$ cat src/rtl/sha2_padder.sv
`default_nettype none
// +--------------------------------------------------------------------------+
// | sha2_padder: packs message words into SHA-224/256/384/512 padded blocks.  |
// | Optional macro SHA2_PADDER_BYTE_STRB_EN enables partial final words.      |
// | Revision: 1.0                                                             |
// +--------------------------------------------------------------------------+
module sha2_padder #(
  parameter int DataWidth  = 64,
  parameter int BlockWidth = 512,
  parameter int DataBytes  = DataWidth >> 3
) (
  input  logic                  clk_i,
  input  logic                  rst_ni,
  input  logic                  clear_i,
  input  logic [DataWidth-1:0]  data_i,
  input  logic [DataBytes-1:0]  strb_i,
  input  logic                  last_i,
  input  logic                  valid_i,
  output logic                  ready_o,
  output logic [BlockWidth-1:0] block_o,
  output logic                  block_valid_o,
  input  logic                  block_ready_i,
  output logic                  block_first_o,
  output logic                  block_last_o,
  output logic                  error_o
);
  localparam int BlockBytes = BlockWidth / 8;
  localparam int LenBytes   = BlockWidth / 64;
  localparam int PtrW       = $clog2(BlockBytes);

  typedef enum logic [1:0] {
    FILL       = 2'd0,
    EMIT       = 2'd1,
    EXTRA      = 2'd2,
    EMIT_FINAL = 2'd3
  } state_e;

  state_e                state_q, state_d;
  logic [PtrW-1:0]       ptr_q, ptr_d;
  logic [63:0]           len_q, len_d;
  logic [BlockWidth-1:0] block_q, block_d;
  logic                  first_q, first_d;
  logic                  pend_q, pend_d;
  logic                  pad80_q, pad80_d;
  logic                  err_q, err_d;

  int   n_valid;
  logic strb_bad;

`ifdef SHA2_PADDER_BYTE_STRB_EN
  // A legal tail strobe is a run of ones starting at the MSB lane.
  always_comb begin
    logic seen_gap;
    n_valid  = 0;
    strb_bad = 1'b0;
    seen_gap = 1'b0;
    for (int i = DataBytes - 1; i >= 0; i--) begin
      if (strb_i[i]) begin
        n_valid = n_valid + 1;
        if (seen_gap) strb_bad = 1'b1;
      end else begin
        seen_gap = 1'b1;
      end
    end
  end
`else
  logic unused_strb;
  assign unused_strb = ^strb_i;
  assign n_valid     = DataBytes;
  assign strb_bad    = 1'b0;
`endif

  always_comb begin
    int   p;
    int   nb;
    logic abort;
    state_d = state_q;
    ptr_d   = ptr_q;
    len_d   = len_q;
    block_d = block_q;
    first_d = first_q;
    pend_d  = pend_q;
    pad80_d = pad80_q;
    err_d   = 1'b0;
    abort   = 1'b0;
    p       = int'(ptr_q);
    nb      = last_i ? n_valid : DataBytes;

    case (state_q)
      FILL: begin
        if (valid_i) begin
          if (last_i && strb_bad) begin
            abort = 1'b1;
          end else begin
            for (int b = 0; b < BlockBytes; b++) begin
              if (b >= p && b < p + nb)
                block_d[BlockWidth-1-8*b -: 8] = data_i[DataWidth-1-8*(b-p) -: 8];
              else if (last_i && b == p + nb)
                block_d[BlockWidth-1-8*b -: 8] = 8'h80;
              else if (last_i && b > p + nb)
                block_d[BlockWidth-1-8*b -: 8] = 8'h00;
            end
            len_d = len_q + 64'(nb * 8);
            if (!last_i) begin
              ptr_d = PtrW'(p + DataBytes);
              if (p + DataBytes == BlockBytes) begin
                state_d = EMIT;
                pend_d  = 1'b0;
              end
            end else begin
              ptr_d = '0;
              if (p + nb <= BlockBytes - LenBytes - 1) begin
                // Upper length bytes of wide blocks were already zero-padded.
                block_d[63:0] = len_d;
                state_d       = EMIT_FINAL;
              end else begin
                state_d = EMIT;
                pend_d  = 1'b1;
                pad80_d = (p + nb == BlockBytes);
              end
            end
          end
        end
      end
      EMIT: begin
        if (block_ready_i) begin
          first_d = 1'b0;
          state_d = pend_q ? EXTRA : FILL;
        end
      end
      EXTRA: begin
        block_d                        = '0;
        block_d[BlockWidth-1 -: 8]     = pad80_q ? 8'h80 : 8'h00;
        block_d[63:0]                  = len_q;
        pend_d                         = 1'b0;
        pad80_d                        = 1'b0;
        state_d                        = EMIT_FINAL;
      end
      EMIT_FINAL: begin
        if (block_ready_i) begin
          state_d = FILL;
          ptr_d   = '0;
          len_d   = '0;
          first_d = 1'b1;
        end
      end
      default: state_d = FILL;
    endcase

    if (clear_i || abort) begin
      state_d = FILL;
      ptr_d   = '0;
      len_d   = '0;
      first_d = 1'b1;
      pend_d  = 1'b0;
      pad80_d = 1'b0;
      err_d   = abort && !clear_i;
    end
  end

  always_ff @(posedge clk_i or negedge rst_ni) begin
    if (!rst_ni) begin
      state_q <= FILL;
      ptr_q   <= '0;
      len_q   <= '0;
      block_q <= '0;
      first_q <= 1'b1;
      pend_q  <= 1'b0;
      pad80_q <= 1'b0;
      err_q   <= 1'b0;
    end else begin
      state_q <= state_d;
      ptr_q   <= ptr_d;
      len_q   <= len_d;
      block_q <= block_d;
      first_q <= first_d;
      pend_q  <= pend_d;
      pad80_q <= pad80_d;
      err_q   <= err_d;
    end
  end

  assign ready_o       = (state_q == FILL);
  assign block_valid_o = (state_q == EMIT) || (state_q == EMIT_FINAL);
  assign block_last_o  = (state_q == EMIT_FINAL);
  assign block_first_o = first_q;
  assign block_o       = block_q;
  assign error_o       = err_q;
endmodule
`default_nettype wire

$ cat config.mk
export PLATFORM = asap7
export DESIGN_NAME = sha2_padder
export DESIGN_NICKNAME = d
export VERILOG_FILES = /design/src/rtl/sha2_padder.sv
export SDC_FILE = /design/constraint.sdc
export NUM_CORES = 1
export LEC_CHECK = 0
export BUFFER_PORTS_ARGS = -buffer_cell BUFx4_ASAP7_75t_R
export CAP_MARGIN = 20
export CORE_ASPECT_RATIO = 0.6
export CORE_MARGIN = 1.5
export CORE_UTILIZATION = 40
export CORNER = BC
export DETAILED_ROUTE_END_ITERATION = 8
export PLACE_DENSITY_LB_ADDON = 0.3
export SLEW_MARGIN = 20
export SYNTH_ARGS = -nofsm -noshare
export SYNTH_HDL_FRONTEND = slang
export SYNTH_SLANG_ARGS = --single-unit
$ cat constraint.sdc
# times in ps, capacitances in fF
create_clock -name clk_i -period 320 [get_ports clk_i]
set_clock_uncertainty 20 [all_clocks]
set_input_delay 48 -clock clk_i [delete_from_list [all_inputs] [get_ports clk_i]]
set_output_delay 48 -clock clk_i [all_outputs]
set_load 2 [all_outputs]
==> results.cfg, run 1 <==
[die]
dieArea_um2 = 1240
core_um2 = 1020
die_h_um = 27.9
num_io_pins = 595
std_cell_rows = 91
initial_core_util = 0.406
dieWidth_um = 44.5

[detailed_routing]
via_per_inst = 8.09
drt-initial-drc-count = 1222
num_vias = 35900
drt_pre_antenna_iters = 5
routed_wl_mm = 15.3
drc_errors = 0
ant_nets = 0
wl_per_cell_um = 3.45

[global_routing]
grt_pass1_wl_mm = 21.0
grt_max_degree = 91
grt_pass1_vias = 29200
grt-ovfl-total = 0
track_usage = 0.142

[setup_path]
cpMostUsedCell = AND2x2
worstPathMaxFanout = 29
cp_slowest_cell = DFFASRHQNx1
startpoint_type = register
path_buf_inv = 1
arrival_ps = 347
cp_top_family = simple AND/OR/NAND/NOR gates
crit_required_ps = 362
critPathMaxStageDelay_ps = 80
endpoint_kind = register
crit_chain = AND2x2, AND2x2, AOI211x1, OR2x2, BUFx6f, AO21x1
crit_type = reg2reg

[layout]
drive_above_1_share = 0.271
register_area_um2 = 219
final_common_cell = BUFx4
fin_nets = 4266
antennaDiodeCount = 0
fillerInstances = 5203
final_cell_mix = BUFx4 (584), DFFASRHQNx1 (578), TIEHIx1 (578)
syn2layout_area_growth_pct = 26.8
multiInputGateArea_um2 = 150

[power]
vdd_drop_max_mv = 8.34
cellLeakagePower_uw = 0.270
powerDensity_nw_per_um2 = 15900

[synth]
synth_ff_type = DFFASRHQNx1
ys_types = 37
yosysWarnings = 1
synth-seq-cells = 578
syn_inst = 2959
synth_area_um2 = 414
synth_async_sr_flop_share = 1.00
yosysSeqAreaShare = 0.530
synth.avg_cell_area_um2 = 0.140

[cts]
tritoncts = built
htreeDepth = 1
cts_num_sinks = 578
clkSlewWorstSetupHoldPaths_ps = 17
cts-root-buf = BUFx8
cts_buffer_depth = 3
cts_made_buffers = 28
clk_latency_ps = 82

[job]
max_cap_viol_count = 0

[sta]
slew_headroom = 0.412
fin_crit_sh = 0.952
finalCriticalPeriod_ps = 305
setup_ws_ps = 15.5
hold_violations = 0
setup_tns_ps = 0
setup_viol = 0
rsz0062_at_grt = no
max_freq_mhz = 3280
worst_pin_slew_ps = 188
drv_slew = 0

[placement]
port_buffers = 585
post-place-ws_ps = 24.5
gp_congestion = 0.601
hpwl_mm = 10.6

[status]
status = complete, no violations

[hold_path]
min_path_type = in2reg
## cells by family after synthesis
kind of cell	count (synthesis)	share of synthesized area
compound gates	832	0.205
buf+inv	830	0.107
simple gates	705	0.154
flops	578	0.530
xor+xnor	12	0.00465
other cells	2	0.000211
## cell usage after synthesis (40+ instances only)
cell type	number	area (um2)
AO32x1	82	9.56
NAND2x1	51	4.46
AND3x1	378	33.1
AO21x1	485	42.4
OAI21x1	64	7.46
AND4x1	47	4.80
OR3x1	86	7.52
INVx1	571	25.0
OR2x2	40	3.50
OA21x2	88	8.98
DFFASRHQNx1	578	219
BUFx2	253	18.4
## state kept, by name, indices dropped and copies added, names as in the netlist
register	count
state_q	2
pend_q	1
ptr_q	3
block_first_o	1
block_o	512
pad80_q	1
len_q	58
## power breakdown
part	internal (uW)	switching (uW)	total (uW)
clock network	1020	981	2000
registers	2560	206	2760
logic	1610	1970	3590
total	5190	3160	8350
## worst paths after layout
| check | end | cells after the start | from | slack (ps) |
|---|---|---|---|---|
| min reg2reg | block_o[66] | 1 | block_o[66] | 18 |
| max reg2reg | block_o[425] | 6 | ptr_q[5] | 15 |
| min | block_o[40] | 5 | data_i[40] | 5 |
| min in group asynchronous | block_o[369] | 5 | rst_ni | 11 |
| max | block_o[425] | 6 | ptr_q[5] | 15 |
| max in group asynchronous | block_o[446] | 5 | rst_ni | 196 |
## area by class of cell
cell class,instances,area share
Tap cell,228,0.0127
Inverter,572,0.0477
Clock buffer,43,0.0217
Timing Repair Buffer,880,0.164
Multi-Input combinational cell,1549,0.287
Sequential cell,578,0.418
Clock inverter,6,0.00164
Tie cell,579,0.0483
## metrics by stage
| stage | instance area (um2) | util | total power, uW | cells | hold WS [ps] |
|---|---|---|---|---|---|
| 4_1_cts | 525 | 0.515 | 8340 | 4435 | 0.140 |
| 2_1_floorplan | 439 | - | 4890 | 3536 | 2.21 |
| 3_3_place_gp | 501 | 0.491 | 6310 | 4227 | 17.9 |
| 6_report | 525 | 0.515 | 8350 | 4435 | 4.86 |
| 5_1_grt | 525 | 0.515 | 8550 | 4435 | 0.151 |
| 3_5_place_dp | 501 | 0.491 | 6320 | 4227 | 18.2 |
## metal layers
layer  share of wire  routed length, um  up-vias  GRT usage
M1                 -                  -    11700          -
M2              0.31               4810    19600      0.329
M3              0.43               6610     3941      0.261
M4              0.20               3110      647     0.0804
M5             0.049                753       16     0.0324
M6            0.0011                 17        2   0.000585
M7                 0                  0        -          0
## tightest hold or removal path, stage by stage
cell     delay [ps]
BUFx2            11
BUFx4            20
AOI22x1           9
AO32x1           17
AOI22x1           7
## repair_timing
item | 4_1_cts | 5_1_grt
setup buffers | 0 | 0
hold buffers | 159 | 0
hold endpoints to repair | 635 | 0
setup endpoints to repair | 0 | 0
Note: power is estimated with default switching activity, not from simulation.
==> run 2, diff against run 1 <==
==> constraint.sdc (replaced) <==
# times in ps, capacitances in fF
create_clock -name clk_i -period 340 [get_ports clk_i]
set_clock_uncertainty 20 [all_clocks]
set_input_delay 51 -clock clk_i [delete_from_list [all_inputs] [get_ports clk_i]]
set_output_delay 51 -clock clk_i [all_outputs]
set_load 2 [all_outputs]
==> run 2 against run 1 <==
Against the previous run:
- sequential power down 5%
- die area is the same
- sequential share of layout area rose by 0.26 points
- utilization shrank 0.32 points
- register-to-register slack got worse by 4 ps
- cell area shrank 0.62%
- non-clock buffer count is 31 lower
- clock-buffer cell count fell by 3
- final cell count is 0.63% lower
==> results.cfg, run 2 (same netlist as run 1, synthesis figures left out) <==
[status]
status = complete, no violations

[setup_path]
r2r_end = block_o[502]
endpoint_kind = register
ff2ff_setup_slack_ps = 11
crit_required_ps = 391
critPathMaxStageDelay_ps = 71
crit_chain = INVx1, AO21x1, OAI21x1, BUFx6f, AO21x1
timing.rr.start = state_q[1]
crit_type = reg2reg
startpoint_type = register
arrival_ps = 379
endpoint = block_o[502]
startpoint = state_q[1]
cp_slowest_cell = OAI21x1
worstPathMaxFanout = 27
r2r_cells = 5
cpMostUsedCell = AO21x1

[sta]
hold_violations = 0
setup_tns_ps = 0
finalCriticalPeriod_ps = 329
worst_pin_slew_ps = 258
setup_viol = 0
max_freq_mhz = 3040
fin_crit_sh = 0.967
drv_slew = 0
rsz0062_at_grt = no
slew_headroom = 0.193

[die]
core_um2 = 1020
die_h_um = 27.9
dieArea_um2 = 1240
num_io_pins = 595
std_cell_rows = 91
dieWidth_um = 44.5
initial_core_util = 0.406

[detailed_routing]
routed_wl_mm = 15.5
wl_m4_mm = 3.08
drt_pre_antenna_iters = 4
drc_errors = 0
wl_per_cell_um = 3.51
drt-initial-drc-count = 1153
via_per_inst = 8.15
wl_m2_mm = 4.83
dr_wl_m3_mm = 6.83
num_vias = 35900
ant_nets = 0

[global_routing]
grt_pass1_wl_mm = 21.0
grt_max_degree = 90
grt_pass1_vias = 29000
track_usage = 0.143
grt-ovfl-total = 0

[placement]
port_buffers = 585
hpwl_mm = 10.5
post_dp_cell_area_um2 = 498
gp_congestion = 0.604
placed_cells = 4196

[layout]
final_core_util = 0.512
final_cell_mix = BUFx4 (584), DFFASRHQNx1 (578), TIEHIx1 (578)
syn2layout_area_growth_pct = 26.0
final_common_cell = BUFx4
antennaDiodeCount = 0
fin_nets = 4235
largest_register_ffs = 512
design_area_um2 = 521
instances_no_fill = 4407
drive_above_1_share = 0.266

[cts]
cts_num_sinks = 578
clkSlewWorstSetupHoldPaths_ps = 20
cts-root-buf = BUFx8
cts_buffer_depth = 3
cts_made_buffers = 28
clk_latency_ps = 80
tritoncts = built
htreeDepth = 1

[power]
cellLeakagePower_uw = 0.266
powerDensity_nw_per_um2 = 15000
vdd_drop_max_mv = 8.37

[hold_path]
min_path_type = in2reg
hold_depth = 4

[job]
max_cap_viol_count = 0
==> run 2: cell types whose count changed in the layout (fill, tap and decap cells not counted) <==
| cell | before | now |
|---|---|---|
| BUFx8 | 9 | 8 |
| BUFx6f | 42 | 37 |
| BUFx3 | 94 | 68 |
| INVx3 | 1 | 5 |
| BUFx12 | 7 | 5 |
| INVx4 | 0 | 4 |
| CKINVDCx5p33 | 0 | 1 |
| INVx5 | 4 | 2 |
| CKINVDCx11 | 1 | 0 |
==> run 2: area by class of cell <==
cell class                 instances  area, um2
clock inverter                    12       1.24
inverter                         572       25.0
sequential                       578        219
tap                              228       6.65
timing repair buffer             849       82.8
clock buffer                      40       10.8
tie                              579       25.3
fill                            5285        498
multi-input combinational       1549        150
==> run 2: worst max-delay path, delay by kind of cell (launching register included) <==
| kind | cells | cell delay (ps) |
|---|---|---|
| AOI/OAI and AO/OA | 3 | 136 |
| buffers and inverters | 2 | 77 |
| DFF | 1 | 56 |
==> run 2: worst min path at each step <==
| stage | slack [ps] | to | from |
|---|---|---|---|
| finish | 4 | block_o[73] | data_i[9] |
| global route | 0.9 | block_o[73] | data_i[9] |
| CTS | 0.2 | block_o[193] | data_i[1] |
| detailed placement | 18 | block_o[68] | block_o[68] |
| global placement | 18 | block_o[164] | block_o[164] |
| floorplan | 5 | block_first_o | rst_ni |
==> run 2: metal layers <==
layer / part of all wire / track usage / vias to the layer above
M1: - / - / 11700
M2: 0.31 / 0.332 / 19700
M3: 0.44 / 0.266 / 3877
M4: 0.20 / 0.0775 / 630
M5: 0.044 / 0.0288 / 23
M6: 0.0023 / 0.00180 / 0
M7: 0 / 0 / -
==> run 2: through the flow <==
stage               hold slack [ps]  setup slack, ps  power (uW)
floorplan                      5.21             46.7        4600
global placement               17.9             35.5        5910
detailed placement             18.2             34.9        5930
CTS                           0.223             25.9        7790
global route                  0.890             8.02        8000
finish                         4.25             11.2        7810
==> run 2: power breakdown <==
group / switching, uW / total (uW) / internal [uW] / leakage, uW
clock: 940 / 1860 / 921 / 0.0115
sequential: 201 / 2610 / 2410 / 0.0598
combinational: 1840 / 3340 / 1500 / 0.194
==> run 2: repair_timing <==
action	in CTS	in global routing
resized for setup	0	0
endpoints found under the setup margin	0	0
endpoints found under the hold margin	694	1
setup buffers	0	0
hold buffers	158	1
==> run 3, diff against run 2 <==
--- a/config.mk
+++ b/config.mk
@@ -9,7 +9,7 @@
 export CAP_MARGIN = 20
 export CORE_ASPECT_RATIO = 0.6
 export CORE_MARGIN = 1.5
-export CORE_UTILIZATION = 40
+export CORE_UTILIZATION = 57
 export CORNER = BC
 export DETAILED_ROUTE_END_ITERATION = 8
 export PLACE_DENSITY_LB_ADDON = 0.3
==> run 3 against run 2 <==
Against the previous run:
- clock-buffer cell count fell by 2
- via count increased by 0.41%
- non-clock buffer count grew 1
- total power decreased by 1.5%
- wire length fell by 7.2%
- critical path type unchanged
==> results.cfg, run 3 (same netlist as run 1, synthesis figures left out) <==
[layout]
antennaDiodeCount = 0
largest_register_ffs = 512
design_area_um2 = 519
syn2layout_area_growth_pct = 25.6
final_core_util = 0.729
fin_nets = 4235
final_common_cell = BUFx4
final_cell_mix = BUFx4 (584), DFFASRHQNx1 (578), TIEHIx1 (578)
drive_above_1_share = 0.266
instances_no_fill = 4367
fillerInstances = 3500

[setup_path]
crit_required_ps = 381
r2r_cells = 7
cp_top_family = simple AND/OR/NAND/NOR gates
crit_chain = BUFx3, NAND2x2, AND2x2, NOR2x1, BUFx6f, AND3x1, AO21x1
endpoint_kind = register
cp_slowest_cell = DFFASRHQNx1
startpoint_type = register
worstPathMaxFanout = 57
crit_type = reg2reg
cp.depth = 7
path_buf_inv = 2
critPathMaxStageDelay_ps = 57
arrival_ps = 372

[die]
initial_core_util = 0.581
dieArea_um2 = 902
core_um2 = 712
dieWidth_um = 37.8
die_h_um = 23.9
num_io_pins = 595
std_cell_rows = 76

[power]
cellLeakagePower_uw = 0.265
p_total_uw = 7690
vdd_drop_max_mv = 8.21
powerDensity_nw_per_um2 = 14800

[hold_path]
min_path_type = in2reg
hold_depth = 4

[sta]
rsz0062_at_grt = no
fin_crit_sh = 0.975
finalCriticalPeriod_ps = 331
setup_viol = 0
max_freq_mhz = 3020
drv_slew = 0
worst_pin_slew_ps = 228
hold_violations = 0
setup_tns_ps = 0
slew_headroom = 0.286

[global_routing]
track_usage = 0.184
grt_max_degree = 76
grt-ovfl-total = 0
grt_pass1_wl_mm = 20.1
grt_pass1_vias = 29500

[cts]
cts-root-buf = BUFx8
post-cts-setup-buffer-count = 0
clkSlewWorstSetupHoldPaths_ps = 19
cts_buffer_depth = 3
clk_latency_ps = 81
cts_num_sinks = 578
cts_made_buffers = 27
htreeDepth = 1
cts_resized = 0
tritoncts = built

[job]
max_cap_viol_count = 0

[status]
status = complete, no violations

[detailed_routing]
drt_pre_antenna_iters = 4
num_vias = 36100
drt-initial-drc-count = 1055
drc_errors = 0
wl_per_cell_um = 3.28
via_per_inst = 8.26
ant_nets = 0
routed_wl_mm = 14.3

[placement]
port_buffers = 585
hpwl_mm = 9.87
gp_congestion = 0.630
placed_cells = 4162
post_dp_cell_area_um2 = 497
[run 3: changes by cell type in the layout (fill, tap and decap cells not counted), sizes merged]
cell     before  now
CKINVDC       1    0
BUF         889  888
INV         583  582
[run 3: layer usage]
layer	up-vias	GRT usage	wire [um]
M7	-	0	0
M6	0	0	31
M5	30	0.0420	713
M4	740	0.111	3560
M3	4804	0.343	6310
M2	18800	0.420	3730
M1	11700	-	-
[run 3: metrics by stage]
step	hold slack, ps	setup slack [ps]
CTS	0.228	37.7
global route	0.304	20.2
finish	4.22	8.64
global placement	17.8	41.7
detailed placement	18.1	41.6
floorplan	5.21	46.7
[run 3: power breakdown]
part	switching (uW)	leakage [uW]	internal [uW]
combinational	1830	0.195	1490
clock	910	0.0106	851
sequential	197	0.0598	2410
total	2940	0.265	4750
[run 3: path summary, 6_finish.rpt]
check                             start            to  slack (ps)
min                           data_i[6]    block_o[6]           4
min in group asynchronous        rst_ni     len_q[45]           6
max in group asynchronous        rst_ni  block_o[228]         146
min reg2reg                block_o[134]  block_o[134]          18
max                          state_q[0]   block_o[89]           9
max reg2reg                  state_q[0]   block_o[89]           9
[run 3: area by class of cell]
cell class,count,area [um2],area share
clock buffers,38,10.0,0.0193
flip-flops and latches,578,219,0.422
repair buffers,850,83.0,0.160
clock inverters,10,0.977,0.00188
multi-input cells,1549,150,0.290
inverters,572,25.0,0.0482
tie cells,579,25.3,0.0488
well taps,191,5.57,0.0107
[run 3: worst min-delay path: cells and delay by family]
family	cells	cell delay, ps
buffers and inverters	2	30
AOI/OAI and AO/OA	2	37
[run 3: what timing repair did]
action | in CTS | in global routing
endpoints found under the setup margin | 0 | 0
hold buffers | 156 | 1
hold endpoints to repair | 738 | 1
